**src/rtl/alu_pkg.sv**
```systemverilog
// Shared definitions for the registered accumulator ALU (alu_acc).
// Contents:
//   opcode_e        4-bit opcode encoding, OP_MOVB (0) .. OP_MUL (15)
//   state_e         control FSM states: ST_IDLE accepts ops, ST_MUL runs the multiplier
//   op_writes_carry 1 when an opcode updates the sticky carry flag
package alu_pkg;

    typedef enum logic [3:0] {
        OP_MOVB  = 4'd0,
        OP_MOVAB = 4'd1,
        OP_ADD   = 4'd2,
        OP_SUB   = 4'd3,
        OP_AND   = 4'd4,
        OP_INCB  = 4'd5,
        OP_DECB  = 4'd6,
        OP_XOR   = 4'd7,
        OP_NOP   = 4'd8,
        OP_CLR   = 4'd9,
        OP_OR    = 4'd10,
        OP_SHL   = 4'd11,
        OP_SHR   = 4'd12,
        OP_ADC   = 4'd13,
        OP_SBC   = 4'd14,
        OP_MUL   = 4'd15
    } opcode_e;

    typedef enum logic {
        ST_IDLE = 1'b0,
        ST_MUL  = 1'b1
    } state_e;

    // Arithmetic and shift ops own the carry/borrow flag; logic and move ops leave it alone.
    function automatic logic op_writes_carry(input opcode_e op);
        case (op)
            OP_ADD, OP_SUB, OP_INCB, OP_DECB,
            OP_SHL, OP_SHR, OP_ADC, OP_SBC, OP_MUL: op_writes_carry = 1'b1;
            default:                                 op_writes_carry = 1'b0;
        endcase
    endfunction

endpackage

```
**src/rtl/alu_acc_mul.sv**
```systemverilog
// Iterative unsigned shift-add multiplier for alu_acc. It is only built when the
// ALU_ACC_MUL_EN macro is defined.
// One multiplier bit is consumed per clock. A start pulse loads the operands.
// done is high during the WIDTH-th busy cycle, and product then already includes
// that last partial sum, so the parent can capture it on the same edge.
// Ports:
//   clk, reset        rising-edge clock, synchronous active-high reset
//   start             load a (multiplicand) and b (multiplier), begin
//   a, b   [WIDTH]    operands
//   done              final step in progress; product valid this cycle
//   product [2*WIDTH] full-width product
module alu_acc_mul #(
    parameter int WIDTH = 8
) (
    input  logic                 clk,
    input  logic                 reset,
    input  logic                 start,
    input  logic [WIDTH-1:0]     a,
    input  logic [WIDTH-1:0]     b,
    output logic                 done,
    output logic [2*WIDTH-1:0]   product
);

    localparam int CW = $clog2(WIDTH);

    logic               busy_q, busy_d;
    logic [CW-1:0]      cnt_q, cnt_d;
    logic [2*WIDTH-1:0] mcand_q, mcand_d;
    logic [2*WIDTH-1:0] prod_q, prod_d;
    logic [WIDTH-1:0]   mplier_q, mplier_d;
    logic [2*WIDTH-1:0] step_sum;

    always_comb begin
        busy_d   = busy_q;
        cnt_d    = cnt_q;
        mcand_d  = mcand_q;
        prod_d   = prod_q;
        mplier_d = mplier_q;

        step_sum = prod_q + (mplier_q[0] ? mcand_q : '0);
        done     = busy_q && (cnt_q == CW'(WIDTH - 1));
        product  = step_sum;

        if (start) begin
            busy_d   = 1'b1;
            cnt_d    = '0;
            mcand_d  = {{WIDTH{1'b0}}, a};
            mplier_d = b;
            prod_d   = '0;
        end else if (busy_q) begin
            prod_d   = step_sum;
            mcand_d  = mcand_q << 1;
            mplier_d = mplier_q >> 1;
            cnt_d    = cnt_q + CW'(1);
            if (done) begin
                busy_d = 1'b0;
            end
        end
    end

    always_ff @(posedge clk) begin
        if (reset) begin
            busy_q   <= 1'b0;
            cnt_q    <= '0;
            mcand_q  <= '0;
            prod_q   <= '0;
            mplier_q <= '0;
        end else begin
            busy_q   <= busy_d;
            cnt_q    <= cnt_d;
            mcand_q  <= mcand_d;
            prod_q   <= prod_d;
            mplier_q <= mplier_d;
        end
    end

endmodule

```
**src/rtl/alu_acc.sv**
```systemverilog
// Registered accumulator ALU with a valid/ready handshake on both sides and a
// one-entry output buffer.
// Optional feature: define ALU_ACC_MUL_EN to make opcode 15 an iterative multiply
// (acc*b, WIDTH busy cycles). Without the macro, opcode 15 is a nop.
//
// Handshake: an op transfers on a clock edge where in_valid && in_ready. A result
// transfers on an edge where out_valid && out_ready. While out_valid is high and
// out_ready is low, ans and the flags hold and in_ready stays low. A result can be
// consumed and the next op accepted on the same edge.
//
// Ports:
//   clk, reset            rising-edge clock, synchronous active-high reset
//   in_valid/in_ready     producer handshake for inst/b
//   inst [4], b [WIDTH]   opcode and B operand (A is the internal accumulator)
//   out_valid/out_ready   consumer handshake for ans/zero/carry
//   ans [WIDTH+1]         held result; bit WIDTH is carry (add) or borrow (sub)
//   acc [WIDTH]           current accumulator
//   zero, carry           zero of held result, sticky carry flag
module alu_acc
    import alu_pkg::*;
#(
    parameter int               WIDTH    = 8,
    parameter logic [WIDTH-1:0] ACC_INIT = '0
) (
    input  logic             clk,
    input  logic             reset,
    input  logic             in_valid,
    output logic             in_ready,
    input  logic [3:0]       inst,
    input  logic [WIDTH-1:0] b,
    output logic             out_valid,
    input  logic             out_ready,
    output logic [WIDTH:0]   ans,
    output logic [WIDTH-1:0] acc,
    output logic             zero,
    output logic             carry
);

    localparam logic [WIDTH:0] ONE_X = {{WIDTH{1'b0}}, 1'b1};

    logic [WIDTH-1:0] acc_q, acc_d;
    logic [WIDTH:0]   ans_q, ans_d;
    logic             carry_q, carry_d;
    logic             zero_q, zero_d;
    logic             out_valid_q, out_valid_d;

    opcode_e          op;
    logic [WIDTH:0]   res;
    logic             upd;
    logic             idle;
    logic             accept;

    assign op       = opcode_e'(inst);
    assign in_ready = idle && (!out_valid_q || out_ready);
    assign accept   = in_valid && in_ready;

`ifdef ALU_ACC_MUL_EN
    state_e               state_q, state_d;
    logic                 mul_start;
    logic                 mul_done;
    logic [2*WIDTH-1:0]   mul_product;

    assign idle      = (state_q == ST_IDLE);
    assign mul_start = accept && (op == OP_MUL);

    alu_acc_mul #(.WIDTH(WIDTH)) u_mul (
        .clk     (clk),
        .reset   (reset),
        .start   (mul_start),
        .a       (acc_q),
        .b       (b),
        .done    (mul_done),
        .product (mul_product)
    );

    always_comb begin
        state_d = state_q;
        case (state_q)
            ST_IDLE: if (mul_start) state_d = ST_MUL;
            ST_MUL:  if (mul_done)  state_d = ST_IDLE;
            default: state_d = ST_IDLE;
        endcase
    end

    always_ff @(posedge clk) begin
        if (reset) begin
            state_q <= ST_IDLE;
        end else begin
            state_q <= state_d;
        end
    end
`else
    assign idle = 1'b1;
`endif

    // Single-cycle result. Bit WIDTH is the carry for adds and shl, the borrow
    // for subtracts (two's-complement subtraction at WIDTH+1 bits leaves the
    // borrow there directly), and the shifted-out lsb for shr.
    always_comb begin
        res = '0;
        upd = 1'b1;
        case (op)
            OP_MOVB:  res = {1'b0, b};
            OP_MOVAB: res = {1'b0, acc_q};
            OP_ADD:   res = {1'b0, acc_q} + {1'b0, b};
            OP_SUB:   res = {1'b0, acc_q} - {1'b0, b};
            OP_AND:   res = {1'b0, acc_q & b};
            OP_INCB:  res = {1'b0, b} + ONE_X;
            OP_DECB:  res = {1'b0, b} - ONE_X;
            OP_XOR:   res = {1'b0, acc_q ^ b};
            OP_NOP:   upd = 1'b0;
            OP_CLR:   res = '0;
            OP_OR:    res = {1'b0, acc_q | b};
            OP_SHL:   res = {acc_q, 1'b0};
            OP_SHR:   res = {acc_q[0], 1'b0, acc_q[WIDTH-1:1]};
            OP_ADC:   res = {1'b0, acc_q} + {1'b0, b} + {{WIDTH{1'b0}}, carry_q};
            OP_SBC:   res = {1'b0, acc_q} - {1'b0, b} - {{WIDTH{1'b0}}, carry_q};
            // Multiply goes through the iterative path; without it this is a nop.
            OP_MUL:   upd = 1'b0;
            default:  upd = 1'b0;
        endcase
    end

    always_comb begin
        acc_d       = acc_q;
        ans_d       = ans_q;
        carry_d     = carry_q;
        zero_d      = zero_q;
        out_valid_d = out_valid_q;

        if (out_valid_q && out_ready) begin
            out_valid_d = 1'b0;
        end

        if (accept) begin
`ifdef ALU_ACC_MUL_EN
            // A multiply produces its result only when the iteration ends.
            if (op != OP_MUL) begin
                out_valid_d = 1'b1;
            end
`else
            out_valid_d = 1'b1;
`endif
            if (upd) begin
                ans_d  = res;
                acc_d  = res[WIDTH-1:0];
                zero_d = (res[WIDTH-1:0] == '0);
                if (op_writes_carry(op)) begin
                    carry_d = res[WIDTH];
                end
            end
        end

`ifdef ALU_ACC_MUL_EN
        if (state_q == ST_MUL && mul_done) begin
            ans_d       = {1'b0, mul_product[WIDTH-1:0]};
            acc_d       = mul_product[WIDTH-1:0];
            zero_d      = (mul_product[WIDTH-1:0] == '0);
            carry_d     = |mul_product[2*WIDTH-1:WIDTH];
            out_valid_d = 1'b1;
        end
`endif
    end

    always_ff @(posedge clk) begin
        if (reset) begin
            acc_q       <= ACC_INIT;
            ans_q       <= '0;
            carry_q     <= 1'b0;
            zero_q      <= 1'b1;
            out_valid_q <= 1'b0;
        end else begin
            acc_q       <= acc_d;
            ans_q       <= ans_d;
            carry_q     <= carry_d;
            zero_q      <= zero_d;
            out_valid_q <= out_valid_d;
        end
    end

    assign ans       = ans_q;
    assign acc       = acc_q;
    assign zero      = zero_q;
    assign carry     = carry_q;
    assign out_valid = out_valid_q;

endmodule

```
**config.mk**
```make
export PLATFORM = ihp-sg13g2
export DESIGN_NAME = alu_acc
export DESIGN_NICKNAME = d
export VERILOG_FILES = /design/src/rtl/alu_pkg.sv /design/src/rtl/alu_acc_mul.sv /design/src/rtl/alu_acc.sv
export SDC_FILE = /design/constraint.sdc
export NUM_CORES = 1
export LEC_CHECK = 0
export ABC_AREA = 1
export BUFFER_PORTS_ARGS = -buffer_cell sg13g2_buf_2
export CAP_MARGIN = 10
export CORE_MARGIN = 30
export CORE_UTILIZATION = 60
export CTS_BUF_LIST = sg13g2_buf_4 sg13g2_buf_8
export CTS_CLUSTER_SIZE = 4
export DETAILED_ROUTE_END_ITERATION = 12
export GPL_TIMING_DRIVEN = 0
export PLACE_DENSITY_LB_ADDON = 0.08
export SLEW_MARGIN = 0
export SYNTH_ARGS = -nofsm -noshare
export SYNTH_HDL_FRONTEND = slang
export SYNTH_HIERARCHICAL = 1
export SYNTH_SLANG_ARGS = --single-unit
```
**constraint.sdc**
```tcl
create_clock -name clk -period 2.1 [get_ports clk]
set_input_delay 0.315 -clock clk [delete_from_list [all_inputs] [get_ports clk]]
set_output_delay 0.315 -clock clk [all_outputs]
set_load 0.02 [all_outputs]
```
# Word-level counts from Yosys, hierarchy flattened
# Memory sizes are Yosys's and may differ from the RTL's.
# Cells that the tools add are included.
[op_classes]
addsub = 6
n_eq_ne = 14
n_mux = 5
n_bitwise = 4
n_reduce_logical = 10
[op_table]
columns = ["op", "n"]
rows = [
  ["9-bit one-hot mux with 13 select lines", 1],
  ["4-bit equality test (second input constant)", 7],
  ["4-bit by 3-bit equality test with 1-bit output (second input constant)", 4],
  ["8-bit by 1-bit adder with 9-bit output (second input constant)", 1],
  ["8-bit by 8-bit adder with 9-bit output", 1],
  ["9-bit by 1-bit adder with 9-bit output", 1],
  ["8-bit by 1-bit subtractor with 9-bit output (second input constant)", 1],
  ["8-bit by 8-bit subtractor with 9-bit output", 1],
  ["9-bit by 1-bit subtractor with 9-bit output", 1],
  ["8-bit AND", 1],
  ["4-bit by 2-bit equality test with 1-bit output (second input constant)", 2],
  ["8-bit zero test", 1],
  ["8-bit bitwise OR", 1],
  ["8-bit XOR", 1],
  ["4-bit by 1-bit equality test with 1-bit output (second input constant)", 1],
  ["4-bit zero test", 1],
  ["1-bit two-way mux", 4],
  ["3-bit AND reduction", 1],
  ["1-bit logical AND", 2],
  ["2-bit AND reduction", 1],
  ["2-bit nonzero test", 1],
  ["2-bit OR reduction", 1],
  ["1-bit zero test", 1],
  ["1-bit logical OR", 1],
  ["1-bit inverter", 1],
]
[word_totals]
reg_bits = 20
rom_bits = 16
output_inout_bits = 21
n_memories = 1
[memory_table]
columns = ["name", "words", "width", "read_ports", "rd_clocked_by_memory_dff", "write_ports", "line_no", "text"]
rows = [
  ["(no name shown)", 16, 1, 1, 0, 0, "alu_pkg.sv:34", "case (op)"],
]

# Longest topological paths before layout
# Gate-level depths: netlist of the first run.
[depth]
word_depth = 5
mapped_depth = 22
depth_no_buf = 22

# Least setup slack after synthesis of the first run
# OpenSTA, ideal clock, no wires.
[synth_path]
kind = "register to register"
from = "register acc_q[1], in the netlist acc[1]"
to = "register zero_q, in the netlist zero"
setup_time_ns = 0.117
t_arrival_ns = 1.592
setup_slack_ns = 0.391
stages_incl_launch_ff = 23
path_buffers = 1
synth_period_minus_slack_ns = 1.709
cell_sequence = "dfrbpq_1 -> buf_8 -> xor2_1 -> nand2_2 -> nand2_2 -> nand2_1 -> nand2_2 -> nand2_2 -> nand2_2 -> nand2_2 -> nand2_1 -> nand2_2 -> nand2_1 -> nand2_2 -> nand2_1 -> nand2_1 -> nand2_1 -> nand2_1 -> nand3_1 -> nand2_1 -> nor2_2 -> nand2_1 -> nand2_1"
[synth_between]
elab_chain_len = 4
word_cells_on_any_way = 9
[synth_lines]
columns = ["item", "line_no", "text"]
rows = [
  ["start, declared", "alu_acc.sv:41", "logic [WIDTH-1:0] acc_q, acc_d;"],
  ["start signal, assigned", "alu_acc.sv:167", "acc_q <= ACC_INIT;"],
  ["start signal, assigned", "alu_acc.sv:173", "acc_q <= acc_d;"],
  ["8-bit by 8-bit subtractor with 9-bit output or 8-bit by 8-bit adder with 9-bit output (tied branches)", "-", ""],
  ["9-bit by 1-bit subtractor with 9-bit output or 9-bit by 1-bit adder with 9-bit output (tied branches)", "alu_acc.sv:117, alu_acc.sv:116", ""],
  ["9-bit one-hot mux with 13 select lines (*)", "alu_acc.sv:102", "case (op)"],
  ["8-bit zero test (*)", "alu_acc.sv:147", "zero_d = (res[WIDTH-1:0] == '0);"],
  ["end signal, assigned", "alu_acc.sv:176", "zero_q <= zero_d;"],
  ["end, declared", "alu_acc.sv:44", "logic zero_q, zero_d;"],
]
# Mark *: on every way between the ends. The rest lies on a longest branch, timed or not.
# A chain may end at the register's enable or synchronous reset.

# Worst setup path in the final report of the first run
[layout_path]
from = "register acc_q[0], in the netlist acc[0]"
to = "register ans_q[8], in the netlist ans[8]"
[layout_between]
elab_chain_len = 3
word_cells_on_any_way = 5
[layout_lines]
columns = ["item", "line_no", "text"]
rows = [
  ["8-bit by 8-bit subtractor with 9-bit output or 8-bit by 8-bit adder with 9-bit output (tied branches)", "-", ""],
  ["9-bit by 1-bit subtractor with 9-bit output or 9-bit by 1-bit adder with 9-bit output (tied branches)", "alu_acc.sv:117, alu_acc.sv:116", ""],
  ["9-bit one-hot mux with 13 select lines (*)", "alu_acc.sv:102", ""],
  ["end signal, assigned", "alu_acc.sv:174", "ans_q <= ans_d;"],
  ["end, declared", "alu_acc.sv:42", "logic [WIDTH:0] ans_q, ans_d;"],
]
# Marks and branches as above.

==> flow_metrics.tcl, run 1 <==
set metrics [dict create \
    detail_route.wl_per_cell_um 20.49 \
    final.hold.worst_slack_ns 0.2836 \
    maxCapViolCount 0 \
    critPathRequiredTime_ns 2.15 \
    cts_tree "built" \
    timing.critical_path.cells "xnor2_1 > inv_1 > nor2_1 > inv_1 > nor2_1 > inv_1 > nor2_2 > nand2_1 > nand2b_1 > inv_1 > nand2_1 > inv_1 > nand3_1 > nor2_1 > nand2b_1 > nor2_1 > nand2b_1 > nor2_1 > nor2_1" \
    dieHeight_um 140.9 \
    core_area_sq_um 6401 \
    wl_metal4_um 514 \
    gr-usage-all-layers 0.06652 \
    critPathSlowestCell "sg13g2_dfrbpq_2" \
    finalNetCount 492 \
    number_of_cts_inserted_buffers 3 \
    start_util 0.6139 \
    setup_viol 0 \
    flow.area_growth_from_synthesis_pct 14.91 \
    final_layout_size_suffix_gt1_frac 0.1414 \
    synth.distinct_cells 27 \
    fillers 365 \
    cell_area_placed_sq_um 4387 \
    final_max_slew_viol_count 0 \
    power.density_cell_area_nw_per_um2 186.3 \
    hold_violations 0 \
    gp_routability_congestion 0.5045 \
    route.layer.metal2.wl_mm 5.201 \
    worst_slew_margin_rel 0.8668 \
    placed_cells_incl_taps 464 \
    yosys_most_used_dff "sg13g2_dfrbpq_1" \
    power_mw 0.8412 \
    final_design_area_no_fill_sq_um 4516 \
    cts_buffer_depth 2 \
    worstSkewPairLatency_ns 0.17 \
    metal3_length_mm 3.996 \
    design.portCount 37 \
    maxClockFrequency_mhz 521.3 \
    synth_area_sq_um 3930 \
    instances_no_fill 474 \
    crit_path_start_kind "register" \
    initial_drc_count 206 \
    dr_drc_count 0 \
    crit_path_max_incr_delay_ns 0.24 \
    antenna_cells 0 \
    final.setup.worst_slack_ns 0.1818 \
    antenna_violations_before_repair 0 \
    cts-htree-levels 1 \
    rsz_0062_raised_after_global_routing "true" \
    overflow 0 \
    vias 2691 \
    first_global_vias 2572 \
    via_per_inst 5.677 \
    grt_max_degree 9 \
    synth_top_area_frac 0.1625 \
    vdd_ir_max_v 0.002657 \
    synth_sequential_area_ratio 0.1496 \
    cts_root_buffer "sg13g2_buf_4" \
    hpwlAfterDp_mm 8.299 \
    register_bit_total_from_synthesis 12 \
    post-route-min-period_ns 1.918 \
    synth_most_common_cell "sg13g2_nand2_1" \
    postSynthCellCount 410 \
    timing.clock.skew_ns 0.0002710 \
    tightest_slew_ns 0.3341 \
    power.leakage_nw 135.0 \
    clkTransAtPathRegs_ns 0.04 \
    firstDrtPassIters 4 \
    route.final.wire_length_mm 9.713 \
    drv_fanout 0 \
    std_cell_rows 21 \
    top_signal_layer_used "Metal4" \
    critical-path-top-cell-by-count "sg13g2_nor2_1" \
    synth_area_leaders "sg13g2_nand2_1 16%, sg13g2_dfrbpq_1 15%, sg13g2_nor2_1 11%" \
    criticalPathCategory "register to register" \
    cts-hold-fix-buffers 0 \
    crit_fanout 8 \
    wire_length_of_the_first_global_routing_pass_mm 15.45 \
    result_of_the_run "complete, no violations" \
    synth_warnings 3 \
    post-route-period-util 0.9134 \
    tapcell.inserted 0 \
    cp.arrival_ns 1.97 \
    cts_num_sinks 12 \
    worst_setup_slack_post_dpl_ns -0.1623 \
    die_width_um 140.9 \
    postSynthAreaPerCell_sq_um 9.585 \
    cp-end-kind "register" \
    number_of_buffer_cells_added_on_primary_ports 36 \
    synth.cells.most_frequent "88 x sg13g2_nand2_1, 63 x sg13g2_inv_1, 58 x sg13g2_nor2_1, 35 x sg13g2_o21ai_1, 27 x sg13g2_nand3_1" \
    min-delay-path-class "input port to register" \
    floorplan.die_area_sq_um 19860 \
    synth_top_cell_by_area "sg13g2_nand2_1" \
    r2r_slack_ns 0.18 \
    antenna_left 0 \
]
-- registers in the layout (all words and copies together), names as in the netlist --
register,cells
acc,7
ans,2
carry,1
out_valid,1
zero,1
-- area by class of cell --
class | instances | area, sq um | share of cell area
tie | 12 | 87.09 | 0.01928
buffer | 12 | 103.4 | 0.02290
inverter | 64 | 350.2 | 0.07754
multi-input combinational | 321 | 2905 | 0.6432
timing repair buffer | 50 | 437.3 | 0.09683
sequential | 12 | 589.7 | 0.1306
clock buffer | 3 | 43.55 | 0.009642
-- worst max-delay path: cells and delay by family (launching register included) --
family                    cells  cell delay (ns)
xor gates and xnor gates      1             0.14
buffers and inverters         5             0.38
DFF                           1             0.24
and+or+nand+nor              13             1.04
-- what timing repair did --
action	CTS	global route
resized for setup	0	10
setup buffers	0	7
endpoints found under the setup margin	0	6
-- placed cells by master (no fill, tap or decap) --
cell and count:
sg13g2_nor2_1 54, sg13g2_xnor2_1 19, sg13g2_a221oi_1 4, sg13g2_xor2_1 3, sg13g2_a22oi_1 9, sg13g2_tiehi 12
sg13g2_buf_4 4, sg13g2_nand2b_1 15, sg13g2_inv_1 63, sg13g2_a21o_1 4, sg13g2_nor3_2 2, sg13g2_nor2b_1 5
sg13g2_inv_2 1, sg13g2_dfrbpq_2 1, sg13g2_o21ai_1 35, sg13g2_buf_8 1, sg13g2_nand2_1 87, sg13g2_a21oi_1 24
sg13g2_dfrbpq_1 11, sg13g2_buf_1 23, sg13g2_a21oi_2 1, sg13g2_buf_2 37, sg13g2_and2_1 2, sg13g2_nand2_2 11
sg13g2_nor4_1 3, sg13g2_nand3b_1 2, sg13g2_nand3_1 27, sg13g2_nor2_2 8, sg13g2_nand4_1 2, sg13g2_nor3_1 3
sg13g2_nand2b_2 1
-- stage by stage --
stage	setup TNS [ns]	util
CTS	0	0.6922
global placement	-0.004570	0.6774
global route	-0.002845	0.7055
floorplan	0	-
detailed placement	-0.3313	0.6854
finish	0	0.7055
-- logic make-up after synthesis --
kind of cell / Yosys count / synth area share
flops: 12 / 0.1496
xor+xnor: 22 / 0.08126
compound gates: 77 / 0.1911
buf+inv: 76 / 0.1154
simple gates: 222 / 0.4608
other cells: 1 / 0.001847
-- where the power goes --
group,switching (mW),internal (mW),total (mW)
clock,0.0448,0.0525,0.0974
sequential,0.0122,0.333,0.345
combinational,0.251,0.147,0.399
total,0.308,0.533,0.841
-- per-layer routing --
layer,GRT usage,vias to the layer above
Metal1,-,1432
Metal2,0.1787,1155
Metal3,0.09672,104
Metal4,0,0
Metal5,0,-
-- final timing paths --
check	from	to	cells past startpoint
hold reg to reg	out_valid	out_valid	2
setup reg to reg	acc[0]	ans[8]	19
setup / recovery	acc[0]	ans[8]	19
hold / removal	reset	out_valid	2
Note: power is estimated with default switching activity, not from simulation.
==> run 2: changes to the inputs <==
Clock period 2.1 ns to 2.18 ns, I/O delays scaled along.
==> run 2 against run 1 <==
Register-to-register slack improved by 0.03 ns; worst hold slack improved by 0.012 ns; utilization fell by 0.82 points; final cell count fell by 1.1%; via count barely moved; worst setup slack improved by 0.012 ns; combinational power fell by 6.5%; die area did not move; flip-flop and latch count did not move; critical endpoint unchanged; largest cell class unchanged; highest routed layer unchanged.
==> flow_metrics.tcl, run 2 (same netlist as run 1, synthesis figures left out) <==
set metrics [dict create \
    result_of_the_run "complete, no violations" \
    final_core_util 0.6973 \
    gr-usage-metal4 0 \
    worstSkewPairLatency_ns 0.17 \
    core_area_sq_um 6401 \
    cts_tree "built" \
    tightest_slew_ns 0.3372 \
    final_max_slew_viol_count 0 \
    final.setup.worst_slack_ns 0.1941 \
    number_of_buffer_cells_added_on_primary_ports 36 \
    first_global_vias 2572 \
    layout_commonest_cell "sg13g2_nand2_1" \
    largest_register_ffs 7 \
    crit_fanout 7 \
    number_of_cts_inserted_buffers 3 \
    final.hold.worst_slack_ns 0.2956 \
    cp-end-kind "register" \
    clkTransAtPathRegs_ns 0.04 \
    wire_length_of_the_first_global_routing_pass_mm 15.45 \
    rsz_0062_raised_after_global_routing "false" \
    crit_path_start "b[0]" \
    most-common-layout-cells "88 x sg13g2_nand2_1, 63 x sg13g2_inv_1, 57 x sg13g2_nor2_1" \
    gp_routability_congestion 0.5045 \
    cts_root_buffer "sg13g2_buf_4" \
    grt_max_degree 9 \
    finalNetCount 487 \
    cts-hold-fix-buffers 0 \
    tapcell.inserted 0 \
    timing.hold.worst.start "reset" \
    flow.area_growth_from_synthesis_pct 13.57 \
    min-delay-path-class "input port to register" \
    crit_path_start_kind "input port" \
    hold_violations 0 \
    cp.arrival_ns 2.04 \
    metal2_grt_util 0.1787 \
    vdd_ir_max_v 0.002549 \
    worst_setup_slack_post_dpl_ns -0.09433 \
    top_usage_layer "Metal2" \
    timing.clock.skew_ns 0.0005734 \
    cts-htree-levels 1 \
    global_route.usage.metal3 0.09672 \
    hpwlAfterDp_mm 8.299 \
    drv_fanout 0 \
    vias 2690 \
    route.final.wire_length_mm 9.648 \
    start_util 0.6139 \
    setup_viol 0 \
    std_cell_rows 21 \
    worst_slew_margin_rel 0.8655 \
    final_design_area_no_fill_sq_um 4463 \
    power.leakage_nw 137.2 \
    design.portCount 37 \
    worst_r2r_startpoint "acc[0]" \
    via_per_inst 5.736 \
    detail_route.wl_per_cell_um 20.57 \
    post-route-min-period_ns 1.986 \
    cts_buffer_depth 2 \
    maxCapViolCount 0 \
    antenna_left 0 \
    antenna_violations_before_repair 0 \
    firstDrtPassIters 4 \
    cell_area_placed_sq_um 4387 \
    dieHeight_um 140.9 \
    die_width_um 140.9 \
    antenna_cells 0 \
    fillers 368 \
    dr_drc_count 0 \
    post-route-period-util 0.9110 \
    overflow 0 \
    maxClockFrequency_mhz 503.5 \
    power.density_cell_area_nw_per_um2 179.0 \
    cts_num_sinks 12 \
    gr-usage-all-layers 0.06652 \
    floorplan.die_area_sq_um 19860 \
    initial_drc_count 213 \
    criticalPathCategory "input port to register" \
    critPathRequiredTime_ns 2.23 \
    final_layout_size_suffix_gt1_frac 0.1322 \
]
## run 2: cell count changes in the layout (fill, tap and decap cells not counted), sizes merged
cell | before | now
buf | 65 | 60
## run 2: where the power goes
part	internal [mW]	total, mW	switching, mW
combinational	0.135	0.373	0.238
clock	0.0506	0.0942	0.0435
sequential	0.320	0.332	0.0116
## run 2: repair_timing
| item | CTS | global route |
|---|---|---|
| setup buffers | 0 | 2 |
| setup endpoints to repair | 0 | 4 |
| resized for setup | 0 | 5 |
## run 2: cell type report
type,instances,area (sq um),share of cell area
Inverter,64,350.2,0.07846
Multi-Input combinational cell,321,2890,0.6476
Sequential cell,12,587.9,0.1317
Clock buffer,3,43.55,0.009756
Timing Repair Buffer,45,401.0,0.08984
Buffer,12,103.4,0.02317
Tie cell,12,87.09,0.01951
## run 2: critical path, stage by stage
cell and delay (ns):
sg13g2_buf_2 0.10, sg13g2_inv_1 0.06, sg13g2_nor2_1 0.12, sg13g2_o21ai_1 0.13
sg13g2_nand2_1 0.05, sg13g2_nand2b_1 0.09, sg13g2_nand2_1 0.05, sg13g2_nand2_1 0.11
sg13g2_xnor2_1 0.17, sg13g2_nand2b_1 0.13, sg13g2_inv_1 0.05, sg13g2_nand2_1 0.09
sg13g2_inv_1 0.07, sg13g2_nand3_1 0.10, sg13g2_nor2_1 0.09, sg13g2_nand2b_1 0.09
sg13g2_nor2_1 0.03, sg13g2_nand2b_1 0.07, sg13g2_nor2_1 0.05, sg13g2_nor2_1 0.06
## run 2: metrics by stage
step                      TNS [ns]  instances  total power [mW]
after detailed placement   -0.1093        464            0.6994
final                            0        469            0.7989
after floorplan                  0        421            0.5920
after global routing             0        469            0.8473
after global placement           0        457            0.6837
after CTS                        0        467            0.7933
## run 2: worst paths after layout
check	end	slack, ns	cells after the start
worst max-delay path	ans[8]	0.19	20
worst min-delay path	out_valid	0.30	2
worst max register to register	ans[8]	0.21	19
worst min register to register	out_valid	0.33	2
## run 2: layer usage
metal   wire, um  vias to the layer above
Metal3      3916                      116
Metal1         -                     1417
Metal5         0                        -
Metal2      5157                     1157
Metal4       575                        0
